### config.mk
export PLATFORM = ihp-sg13g2
export DESIGN_NAME = key_event_unit
export DESIGN_NICKNAME = d
export VERILOG_FILES = /design/src/rtl/key_event_pkg.sv /design/src/rtl/event_fifo.sv /design/src/rtl/key_event_unit.sv
export SDC_FILE = /design/constraint.sdc
export NUM_CORES = 1
export LEC_CHECK = 0
export BUFFER_PORTS_ARGS = -buffer_cell sg13g2_buf_4
export CORE_AREA = 20 20 90 93
export CTS_CLUSTER_DIAMETER = 40
export CTS_CLUSTER_SIZE = 5
export DETAILED_ROUTE_END_ITERATION = 7
export DIE_AREA = 0 0 110 113
export MAX_ROUTING_LAYER = Metal4
export PLACE_DENSITY = 0.84
export SYNTH_ARGS = -nofsm -noshare
export SYNTH_HDL_FRONTEND = slang
export SYNTH_SLANG_ARGS = --single-unit
### constraint.sdc
create_clock -name Clk -period 3.6 [get_ports Clk]
set_input_delay 0.72 -clock Clk [delete_from_list [all_inputs] [get_ports Clk]]
set_output_delay 0.72 -clock Clk [all_outputs]
set_load 0.1 [all_outputs]
### src/rtl/key_event_pkg.sv
// Shared types and default keycodes for the key event unit.
package key_event_pkg;
    localparam int EV_W   = 2;
    localparam int NUM_EV = 4;

    typedef enum logic [EV_W-1:0] {EV_JUMP, EV_START, EV_LVL1, EV_LVL2} ev_code_t;

    // USB HID usage codes
    localparam logic [7:0] KC_JUMP  = 8'h2C;
    localparam logic [7:0] KC_START = 8'h28;
    localparam logic [7:0] KC_LVL1  = 8'h1E;
    localparam logic [7:0] KC_LVL2  = 8'h1F;
endpackage

### src/rtl/event_fifo.sv
// Small circular event queue with sticky overflow; a pop on the same cycle frees a slot for a push.
module event_fifo #(
    parameter int DEPTH = 4,
    parameter int WIDTH = 2
) (
    input  logic             Clk,
    input  logic             Reset_n,
    input  logic             push,
    input  logic [WIDTH-1:0] push_data,
    input  logic             pop,
    output logic [WIDTH-1:0] head,
    output logic             full,
    output logic             empty,
    output logic             overflow
);
    localparam int AW = $clog2(DEPTH);

    logic [AW:0]                  wr_ptr, rd_ptr;
    logic [DEPTH-1:0][WIDTH-1:0]  mem;
    logic                         do_push, do_pop;

    assign empty   = (wr_ptr == rd_ptr);
    assign full    = (wr_ptr[AW] != rd_ptr[AW]) && (wr_ptr[AW-1:0] == rd_ptr[AW-1:0]);
    assign do_pop  = pop & ~empty;
    assign do_push = push & (~full | do_pop);
    assign head    = mem[rd_ptr[AW-1:0]];

    always_ff @(posedge Clk or negedge Reset_n) begin
        if (!Reset_n) begin
            wr_ptr   <= '0;
            rd_ptr   <= '0;
            mem      <= '0;
            overflow <= 1'b0;
        end else begin
            if (do_push) begin
                mem[wr_ptr[AW-1:0]] <= push_data;
                wr_ptr              <= wr_ptr + 1'b1;
            end
            if (do_pop)
                rd_ptr <= rd_ptr + 1'b1;
            if (push && !do_push)
                overflow <= 1'b1;
        end
    end
endmodule

### src/rtl/key_event_unit.sv
// Frame-sampled, debounced keycode decoder feeding a small event queue.
// Define KEY_EVENT_REPEAT_EN to build the held-jump auto-repeat.
module key_event_unit
    import key_event_pkg::*;
#(
    parameter logic [7:0] KEY_JUMP        = KC_JUMP,
    parameter logic [7:0] KEY_START       = KC_START,
    parameter logic [7:0] KEY_LVL1        = KC_LVL1,
    parameter logic [7:0] KEY_LVL2        = KC_LVL2,
    parameter int         DEBOUNCE_FRAMES = 2,
    parameter int         REPEAT_DELAY    = 20,
    parameter int         REPEAT_PERIOD   = 8,
    parameter int         FIFO_DEPTH      = 4
) (
    input  logic              Clk,
    input  logic              Reset_n,
    input  logic              frame_clk,
    input  logic [7:0]        keycode,
    output logic              ev_valid,
    output logic [EV_W-1:0]   ev_code,
    input  logic              ev_ready,
    output logic [NUM_EV-1:0] key_held,
    output logic              overflow
);
    localparam logic [2:0] DB_CNT = 3'(DEBOUNCE_FRAMES);

    // [1:0] synchroniser, [2] previous synced level for edge detect
    logic [2:0] sync_pipe;
    logic       frame_tick;

    always_ff @(posedge Clk or negedge Reset_n) begin
        if (!Reset_n) sync_pipe <= '1;
        else          sync_pipe <= {sync_pipe[1:0], frame_clk};
    end
    assign frame_tick = sync_pipe[1] & ~sync_pipe[2];

    logic [NUM_EV-1:0] match, prev, held_nxt, rise;
    logic [2:0]        stable_cnt, stable_nxt;
    logic              accept;

    assign match[EV_JUMP]  = (keycode == KEY_JUMP);
    assign match[EV_START] = (keycode == KEY_START);
    assign match[EV_LVL1]  = (keycode == KEY_LVL1);
    assign match[EV_LVL2]  = (keycode == KEY_LVL2);

    always_comb begin
        stable_nxt = 3'd1;
        if (match == prev)
            stable_nxt = (stable_cnt == 3'd7) ? 3'd7 : stable_cnt + 3'd1;
        // accept only on the tick where the count first lands on the threshold
        accept   = (stable_nxt == DB_CNT) && ((match != prev) || (stable_cnt != DB_CNT));
        held_nxt = accept ? match : key_held;
        rise     = held_nxt & ~key_held;
    end

    always_ff @(posedge Clk or negedge Reset_n) begin
        if (!Reset_n) begin
            prev       <= '0;
            stable_cnt <= '0;
            key_held   <= '0;
        end else if (frame_tick) begin
            prev       <= match;
            stable_cnt <= stable_nxt;
            key_held   <= held_nxt;
        end
    end

    logic rep_fire;
`ifdef KEY_EVENT_REPEAT_EN
    localparam int RW = $clog2(REPEAT_DELAY + REPEAT_PERIOD + 1);
    logic [RW-1:0] rep_cnt, rep_nxt;

    // counter folds back to DELAY each period, so hitting DELAY marks every repeat
    always_comb begin
        rep_nxt = rep_cnt + 1'b1;
        if (rep_nxt == RW'(REPEAT_DELAY + REPEAT_PERIOD))
            rep_nxt = RW'(REPEAT_DELAY);
        rep_fire = key_held[EV_JUMP] & held_nxt[EV_JUMP] & (rep_nxt == RW'(REPEAT_DELAY));
    end

    always_ff @(posedge Clk or negedge Reset_n) begin
        if (!Reset_n)        rep_cnt <= '0;
        else if (frame_tick) rep_cnt <= (key_held[EV_JUMP] & held_nxt[EV_JUMP]) ? rep_nxt : '0;
    end
`else
    logic unused_rep;
    assign unused_rep = ^{REPEAT_DELAY, REPEAT_PERIOD};
    assign rep_fire   = 1'b0;
`endif

    // pending pushes drain lowest code first, one per cycle
    logic [NUM_EV-1:0] pend, pend_clr;
    logic              push;
    ev_code_t          push_code;

    always_comb begin
        push      = |pend;
        push_code = EV_JUMP;
        pend_clr  = '0;
        for (int i = NUM_EV-1; i >= 0; i--)
            if (pend[i]) push_code = ev_code_t'(i[EV_W-1:0]);
        pend_clr[push_code] = push;
    end

    always_ff @(posedge Clk or negedge Reset_n) begin
        if (!Reset_n)
            pend <= '0;
        else
            pend <= (pend & ~pend_clr)
                  | (frame_tick ? (rise | {{(NUM_EV-1){1'b0}}, rep_fire}) : '0);
    end

    logic fifo_full, fifo_empty;

    event_fifo #(.DEPTH(FIFO_DEPTH), .WIDTH(EV_W)) u_fifo (
        .Clk       (Clk),
        .Reset_n   (Reset_n),
        .push      (push),
        .push_data (push_code),
        .pop       (ev_ready),
        .head      (ev_code),
        .full      (fifo_full),
        .empty     (fifo_empty),
        .overflow  (overflow)
    );

    assign ev_valid = ~fifo_empty;

    logic unused_full;
    assign unused_full = fifo_full;
endmodule

==> metrics.yaml, run 1 <==
sta:
  setup_viol: 0
  fin_crit_sh: 0.5277
  worst_slew_pin_slew_ns: 0.3205
  finalCriticalPeriod_ns: 1.900
  hold_ws_ns: 0.2030
  rsz0062_at_grt: "no"
  drv_fanout: 0
  max_freq_ghz: 0.5264
  fin_skew_ns: 0.005106
  slew_viol_final: 0
  hold_viol: 0
  relSlewSlack: 0.8722
  setup_tns_ns: 0
yosys:
  netlist_instances: 146
  synthesis.area_um2: 2879
  synth_top_cells_by_area: "dfrbpq_1 (56%), mux2_1 (7.6%), nand2b_1 (2.8%), o21ai_1 (2.8%), nand2_1 (2.8%)"
  ys_warn_count: 1
  ys_ff_latch: 33
  ys_seq_area_frac: 0.5615
  synth_top_cell_area_share: 0.5615
  synth_ff_type: "dfrbpq_1"
  syn-num-nets: 158
  syn_area_per_cell_um2: 19.72
  synth.most_common_cell: "dfrbpq_1"
  synth_area_leader_cell: "dfrbpq_1"
  ys_top_cells_by_count: "dfrbpq_1 (33), mux2_1 (12), nand2_1 (11), nor2_1 (11)"
  yosysUniqueCellTypes: 31
clock_tree:
  clk_pin_slew_ns: 0.04
  clock_sinks: 33
  root_buffer: "buf_4"
  cts_tree: "done"
  clkLatencyLatePin_ns: 0.21
  cts.repair.resized: 0
  clockBufferDepth: 2
  numCtsBuffers: 9
  ctsHoldBuffers: 0
  cts_htree_levels: 3
  postCtsSetupBuffers: 0
global_routing:
  antenna_found_initial: 0
  grt_use_total: 0.07947
  grt_pass1_wl_mm: 7.653
  grt_max_degree: 9
  grt-ovfl-total: 0
  grt_pass1_vias: 1216
route:
  initialDrtViolationCount: 56
  vias: 1157
  wirelength_mm: 4.521
  drcViolationCount: 0
  wl_per_cell_um: 24.57
  firstDrtPassIters: 4
  viasPerCell: 6.288
  drtAntennaViolNets: 0
worst_setup_path:
  start_kind: "input pin"
  end_kind: "register"
  required_ns: 3.69
  reg2regPathDepth: 5
  crit_type: "input pin to register"
  cp_data_arrival_time_ns: 1.99
  path_max_fanout: 6
final_layout:
  fillers: 216
  nNetsFinal: 191
  post-route-util: 0.7065
  syn_to_final_growth_pct: 16.19
  drive_above_1_share: 0.2011
  diodes: 0
pwr:
  leakagePower_uw: 0.1073
  powerDensity_nw_per_um2: 278.8
  ir_worst_vdd_mv: 2.668
floorplanning:
  die_w_um: 110
  tapCellCount: 0
  rows: 18
  pin_count: 20
  dieHeight_um: 113
  start_util: 0.6080
  dieArea_um2: 12430
  placeableCoreArea_um2: 4736
status:
  status: "finished clean"
place:
  place_congestion: 0.6027
  dp_hpwl_mm: 3.583
  io_buffers: 19
run:
  drv_cap: 0
worst_hold_path:
  hold_depth: 0
  hold_path.class: "register to register"
kinds of logic (layout without fill, tap and decap cells):
kind of cell,Yosys count,count (layout),synth area share
AND/OR/NAND/NOR,63,63,0.2061
flip-flops,33,33,0.5615
AO/OA/AOI/OAI,16,16,0.05543
multiplexers,15,15,0.1090
XOR/XNOR,10,10,0.05041
buffers and inverters,9,47,0.01764
flip-flops by register name, summed over array words and instances, names as in the netlist:
name,cells
u_fifo.rd_ptr,3
u_fifo.mem,8
stable_cnt,3
prev,4
u_fifo.overflow,1
u_fifo.wr_ptr,3
key_held,4
pend,4
sync_pipe,3
routing by layer:
metal / track usage / part of all wire / routed length, um
Metal4: 0 / 0.054 / 242
Metal2: 0.1568 / 0.54 / 2423
Metal3: 0.08103 / 0.41 / 1855
Metal5: - / 0 / 0
final cells by class:
type                       instances  area, um^2  area share
clock buffer                       9       130.6     0.03905
clock inverter                     7       38.10     0.01139
inverter                           8       43.55     0.01302
multi-input combinational        104        1212      0.3623
sequential                        33        1617      0.4832
timing repair buffer              23       304.8     0.09111
worst max-delay path: stages:
cell and delay [ns]:
buf_4 0.07, nor2b_2 0.10, nand4_1 0.20, or4_1 0.24, a221oi_1 0.30, nand2b_2 0.18
mux2_1 0.17
cell usage in the layout (no fill, tap or decap), types with 3 or more instances in the layout:
master,netlist,layout
or2_1,3,3
nor2b_1,3,3
mux2_1,12,12
nand2_1,11,11
dfrbpq_1,33,33
xor2_1,5,5
a21oi_1,3,3
inv_1,8,15
nand3_1,7,7
and2_1,3,3
nor2_1,11,11
nand2b_1,9,9
o21ai_1,9,9
buf_1,1,4
xnor2_1,5,5
buf_4,0,28
stage by stage:
stage	setup WS, ns	cell area [um^2]	total power, uW	cells
2_1_floorplan	1.734	2879	703.7	146
3_3_place_gp	1.579	3177	748.2	168
3_5_place_dp	1.469	3177	754.9	168
4_1_cts	1.703	3346	941.6	184
5_1_grt	1.581	3346	966.6	184
6_report	1.700	3346	932.9	184
path summary, 6_finish.rpt:
kind / startpoint / to / slack [ns]
max in group asynchronous: Reset_n / prev[2] / 2.42
min reg2reg: sync_pipe[0] / sync_pipe[1] / 0.20
max reg2reg: sync_pipe[2] / key_held[0] / 2.25
max: keycode[5] / key_held[0] / 1.70
min in group asynchronous: Reset_n / u_fifo.mem[0] / 0.71
min: sync_pipe[0] / sync_pipe[1] / 0.20
power breakdown:
group          internal (uW)  switching (uW)
Sequential               538            28.9
Clock                   97.3            87.5
Combinational           76.3             105
Note: power is estimated with default switching activity, not from simulation.
==> inputs of run 2 (changes only) <==
CORE_AREA = 20 20 97 100   (was 20 20 90 93)
DIE_AREA = 0 0 117 120   (was 0 0 110 113)
PLACE_DENSITY = 0.74   (was 0.84)
clock period = 1.6 ns   (was 3.6 ns; I/O delays follow)
==> metrics.yaml, run 2 (synthesis results as in run 1) <==
floorplanning:
  start_util: 0.4959  # -0.1121
  placeableCoreArea_um2: 5806  # +23%
  die_w_um: 117  # +6.4%
  dieHeight_um: 120  # +6.2%
  rows: 20  # +2
  tapCellCount: 0  # unchanged
  dieArea_um2: 14040  # +13%
  pin_count: 20  # unchanged
pwr:
  leakagePower_uw: 0.1700  # +58%
  p_int_uw: 1602  # +130%
  powerDensity_nw_per_um2: 621.6  # +120%
  seqPwrFrac: 0.608  # about the same
  pwr-share-clk: 0.197  # about the same
  ir_worst_vdd_mv: 2.506  # -6.1%
  p_sw_uw: 500.5  # +130%
  p_sw_frac: 0.2381  # +0.0008369
  pwr-share-comb: 0.195  # about the same
global_routing:
  grt-ovfl-total: 0  # unchanged
  grt_pass1_vias: 1261  # +3.7%
  grt_use_total: 0.06837  # -0.01110
  grt_pass1_wl_mm: 7.473  # -2.4%
  grt_max_degree: 9  # unchanged
  antenna_found_initial: 0  # unchanged
final_layout:
  nNetsFinal: 196  # +2.6%
  final_cell_mix: "dfrbpq_1 (33), buf_4 (28), inv_1 (15), mux2_1 (12)"
  syn_to_final_growth_pct: 17.45
  drive_above_1_share: 0.1958  # -0.005320
  final_area_um2: 3382  # +1.1%
  top_register: "u_fifo.mem"
  post-route-util: 0.5825  # -0.1240
  fillers: 317  # +47%
  final_common_cell: "dfrbpq_1"
  largest_reg_flops: 8  # unchanged
  diodes: 0  # unchanged
worst_hold_path:
  hold_path.class: "register to register"
  hold_depth: 0  # unchanged
  hold_start: "sync_pipe[0]"
worst_setup_path:
  cp_data_arrival_time_ns: 1.45  # -0.54 ns
  start_kind: "input pin"
  path_max_fanout: 6  # unchanged
  reg2regPathDepth: 5  # unchanged
  crit_type: "input pin to register"
  reg2reg_from: "u_fifo.rd_ptr[0]"
  crit_path_start: "keycode[5]"
  required_ns: 1.69  # -2.00 ns
  end_kind: "register"
sta:
  fin_crit_sh: 0.8483
  rsz0062_at_grt: "no"
  fin_skew_ns: 0.007464  # +0.002357 ns
  setup_tns_ns: 0  # unchanged
  worst_slew_pin_slew_ns: 0.2990  # -0.02152 ns
  finalCriticalPeriod_ns: 1.357
  drv_fanout: 0  # unchanged
  setup_viol: 0  # unchanged
  relSlewSlack: 0.8808  # +0.008583
  max_freq_ghz: 0.7367
  slew_viol_final: 0  # unchanged
  hold_viol: 0  # unchanged
route:
  firstDrtPassIters: 4  # unchanged
  viasPerCell: 5.974  # -5.0%
  dr_wl_metal4_um: 89  # -63%
  wirelength_mm: 4.370  # -3.3%
  drcViolationCount: 0  # unchanged
  drtAntennaViolNets: 0  # unchanged
  drt-metal2-wl_mm: 2.398  # -1.0%
  initialDrtViolationCount: 40  # -29%
  wl_metal3_mm: 1.881  # +1.4%
  vias: 1129  # -2.4%
  wl_per_cell_um: 23.12  # -5.9%
place:
  dp_hpwl_mm: 3.458  # -3.5%
  io_buffers: 19  # unchanged
  place_congestion: 0.5945  # -1.4%
  placed_cell_area_um2: 3213  # +1.1%
clock_tree:
  cts.repair.resized: 0  # unchanged
  clock_sinks: 33  # unchanged
  numCtsBuffers: 9  # unchanged
  ctsHoldBuffers: 0  # unchanged
  clockBufferDepth: 2  # unchanged
  root_buffer: "buf_4"
  clk_pin_slew_ns: 0.04  # about the same
  cts_htree_levels: 3  # unchanged
  cts_tree: "done"
  clkLatencyLatePin_ns: 0.22  # about the same
  postCtsSetupBuffers: 0  # unchanged
run:
  drv_cap: 0  # unchanged
status:
  status: "finished clean"
[run 2: metrics by stage]
step,cells,power (uW),hold slack (ns),worst slack [ns]
finish,189,2102,0.2007,0.2427
global route,189,2179,0.2070,0.1716
CTS,189,2119,0.2052,0.2542
detailed placement,173,1704,0.1928,0.02916
global placement,173,1689,0.1891,0.08392
floorplan,146,1583,0.1836,0.1342
[run 2: layout make-up]
cell class                      count  area (um^2)  share of cell area
Sequential cell                    33         1617              0.4780
Multi-Input combinational cell    104         1212              0.3584
Timing Repair Buffer               28        341.1              0.1009
Clock buffer                        9        130.6             0.03863
Inverter                            8        43.55             0.01288
Clock inverter                      7        38.10             0.01127
[run 2: final timing paths]
| check | to | slack, ns |
|---|---|---|
| min in group asynchronous | sync_pipe[0] | 0.31 |
| max | key_held[0] | 0.24 |
| max in group asynchronous | key_held[3] | 1.00 |
| min | sync_pipe[1] | 0.20 |
| min reg2reg | sync_pipe[1] | 0.20 |
| max reg2reg | u_fifo.mem[6] | 0.30 |
[run 2: worst max-delay path, stage by stage]
cell and delay [ns]:
buf_4 0.07, nor2b_2 0.10, nand4_1 0.18, or4_1 0.24, a221oi_1 0.21, nand2b_2 0.16
mux2_1 0.17
[run 2: per-layer routing]
metal   vias up  part of all wire  global-route usage
Metal2      500              0.55              0.1240
Metal5        -                 0                   -
Metal4        0             0.020            0.001042
Metal3       17              0.43             0.07688
Metal1      612                 -                   -
[run 2: power by group through the flow]
stage | clock network, uW | registers (uW) | logic [uW]
2_1_floorplan | 0 | 1260 | 320
3_3_place_gp | 0 | 1290 | 403
3_5_place_dp | 0 | 1290 | 412
4_1_cts | 424 | 1280 | 415
5_1_grt | 459 | 1280 | 435
6_report | 414 | 1280 | 409
==> inputs of run 3 (changes only) <==
ABC_AREA = 1   (was not set)
PLACE_DENSITY = 0.76   (was 0.74)
clock period = 1.2 ns   (was 1.6 ns; I/O delays follow)
==> metrics.yaml, run 3 <==
global_routing:
  grt_max_degree: 9  # unchanged
  grt-ovfl-total: 0  # unchanged
  grt_use_total: 0.07464  # +0.006271
  grt_pass1_wl_mm: 8.172  # +9.4%
  antenna_found_initial: 0  # unchanged
  grt_pass1_vias: 1366  # +8.3%
pwr:
  leakagePower_uw: 0.1593  # -6.3%
  ir_worst_vdd_mv: 4.729  # +89%
  p_int_uw: 2133  # +33%
  total_power_uw: 2893  # +38%
  seqPwrFrac: 0.568  # -0.040
  powerDensity_nw_per_um2: 806.6  # +30%
  pwr-share-comb: 0.241  # +0.046
  p_sw_frac: 0.2626  # +0.02457
  p_sw_uw: 759.8  # +52%
  pwr-share-clk: 0.192  # -0.005
floorplanning:
  rows: 20  # unchanged
  pin_count: 20  # unchanged
  dieHeight_um: 120  # unchanged
  placeableCoreArea_um2: 5806  # unchanged
  die_w_um: 117  # unchanged
  tapCellCount: 0  # unchanged
  start_util: 0.5159  # +0.02000
  dieArea_um2: 14040  # unchanged
worst_setup_path:
  reg2regPathDepth: 7  # +2
  worst_path_max_delay_cell: "dfrbpq_2"
  crit_path_start: "u_fifo.rd_ptr[0]"
  rr_endpoint: "u_fifo.mem[2]"
  crit_path_max_incr_delay_ns: 0.22  # -0.02 ns
  critPathBufInv: 2  # +1
  r2r_setup_slack_ns: 0.10  # -0.20 ns
  path_depth: 5  # -2
  cp_data_arrival_time_ns: 0.87  # -0.58 ns
  start_kind: "register"
  path_max_fanout: 6  # unchanged
  crit_type: "register to primary output"
  required_ns: 0.96  # -0.73 ns
  crit_chain: "inv_4, a21oi_2, o21ai_1, nand3_1, buf_8"
  reg2reg_from: "u_fifo.wr_ptr[0]"
  end_kind: "primary output"
  cp_top_family: "flip-flops"
  endpoint: "ev_code[0]"
yosys:
  ys_ff_latch: 33  # unchanged
  netlist_instances: 184  # +26%
  ys_seq_area_frac: 0.5397  # -0.02176
  ys_warn_count: 1  # unchanged
  synth.most_common_cell: "nand2_1"
  syn_area_per_cell_um2: 16.28  # -17%
  synth_top_cell_area_share: 0.5397  # -0.02176
  synth_area_leader_cell: "dfrbpq_1"
  synthesis.area_um2: 2996  # +4.0%
  syn-num-nets: 196  # +24%
  synth_ff_type: "dfrbpq_1"
  synth_top_cells_by_area: "dfrbpq_1 (54%), nand2_1 (8.2%), nor2_1 (4.1%), nand3_1 (3.6%), inv_1 (2.9%)"
  ys_top_cells_by_count: "nand2_1 (34), dfrbpq_1 (33), nor2_1 (17), inv_1 (16), nand3_1 (12)"
  yosysUniqueCellTypes: 24  # -23%
route:
  vias: 1361  # +21%
  drtAntennaViolNets: 0  # unchanged
  wirelength_mm: 4.862  # +11%
  initialDrtViolationCount: 83  # +110%
  wl_per_cell_um: 21.14  # -8.6%
  drcViolationCount: 0  # unchanged
  viasPerCell: 5.917  # -0.94%
  firstDrtPassIters: 4  # unchanged
final_layout:
  top_register: "u_fifo.mem"
  syn_to_final_growth_pct: 19.75
  diodes: 0  # unchanged
  largest_reg_flops: 8  # unchanged
  final_cell_mix: "nand2_1 (31), dfrbpq_1 (31), buf_4 (25), inv_1 (22), nor2_1 (15)"
  drive_above_1_share: 0.2652  # +0.06945
  nNetsFinal: 237  # +21%
  final_area_um2: 3587  # +6.1%
sta:
  slew_viol_final: 0  # unchanged
  rsz0062_at_grt: "no"
  hold_ws_ns: 0.1438  # -0.05690 ns
  drv_fanout: 0  # unchanged
  max_freq_ghz: 0.8995
  hold_viol: 0  # unchanged
  fin_skew_ns: 0.005833  # -0.001630 ns
  setup_viol: 0  # unchanged
  worst_slew_pin_slew_ns: 0.2468  # -0.05221 ns
  finalCriticalPeriod_ns: 1.112
  fin_crit_sh: 0.9265
  relSlewSlack: 0.9016  # +0.02082
worst_hold_path:
  hold_path.class: "input pin to register"
clock_tree:
  clkLatencyLatePin_ns: 0.22  # about the same
  clk_pin_slew_ns: 0.04  # about the same
  cts_htree_levels: 3  # unchanged
  numCtsBuffers: 9  # unchanged
  root_buffer: "buf_4"
  clock_sinks: 33  # unchanged
  ctsHoldBuffers: 0  # unchanged
  cts_tree: "done"
  clockBufferDepth: 2  # unchanged
place:
  dp_hpwl_mm: 3.959  # +15%
  placed_cell_area_um2: 3366  # +4.7%
  place_congestion: 0.6170  # +3.8%
  io_buffers: 19  # unchanged
status:
  status: "finished clean"
run:
  drv_cap: 0  # unchanged
-- run 3: worst min path at each step --
stage                      start            to  slack (ns)  cells past startpoint
finish                 frame_clk  sync_pipe[0]        0.14                      2
global placement    sync_pipe[0]  sync_pipe[1]        0.18                      0
floorplan           sync_pipe[0]  sync_pipe[1]        0.18                      0
detailed placement  sync_pipe[0]  sync_pipe[1]        0.19                      0
global route           frame_clk  sync_pipe[0]        0.12                      2
CTS                    frame_clk  sync_pipe[0]        0.13                      2
-- run 3: power groups by stage --
stage / Clock (uW) / Sequential, uW / Combinational [uW]
finish: 555 / 1640 / 696
CTS: 577 / 1640 / 619
global route: 622 / 1650 / 744
detailed placement: 0 / 1650 / 615
floorplan: 0 / 1650 / 432
global placement: 0 / 1650 / 595
-- run 3: cell families after synthesis --
kind of cell / synth area share
simple gates: 0.2871
mux: 0.01817
flops: 0.5397
buf+inv: 0.05573
xor+xnor: 0.03877
compound gates: 0.06055
-- run 3: worst reg2reg max path, stage by stage (launching register included) --
cell and delay [ns]:
dfrbpq_1 0.23, xor2_1 0.15, nor2_2 0.07, nand3b_1 0.08
nand2_2 0.09, nor2b_2 0.10, nand2_1 0.13, mux2_1 0.16
-- run 3: timing repair --
action	CTS	global route
resized for setup	0	9
setup buffers	0	0
setup endpoints to repair	0	12
-- run 3: metal layers --
| layer | wire length (um) | global-route usage |
|---|---|---|
| Metal2 | 2757 | 0.1503 |
| Metal3 | 1740 | 0.06957 |
| Metal4 | 364 | 0.005903 |
| Metal5 | 0 | - |
-- run 3: area by class of cell --
cell class / count / area [um^2]
fillers: 313 / 2219
flip-flops and latches: 33 / 1620
multi-input cells: 127 / 1241
repair buffers: 30 / 384.7
inverters: 24 / 172.4
clock buffers: 9 / 130.6
clock inverters: 7 / 38.10
-- run 3: per-stage QoR --
stage | setup TNS, ns | setup WS [ns] | cells | utilization
6_report | 0 | 0.08823 | 230 | 0.6178
5_1_grt | 0 | 0.001455 | 230 | 0.6178
4_1_cts | 0 | 0.004870 | 230 | 0.6088
3_5_place_dp | -0.6428 | -0.09188 | 214 | 0.5797
3_3_place_gp | -0.01184 | -0.004974 | 214 | 0.5797
2_1_floorplan | -0.3237 | -0.09338 | 184 | -
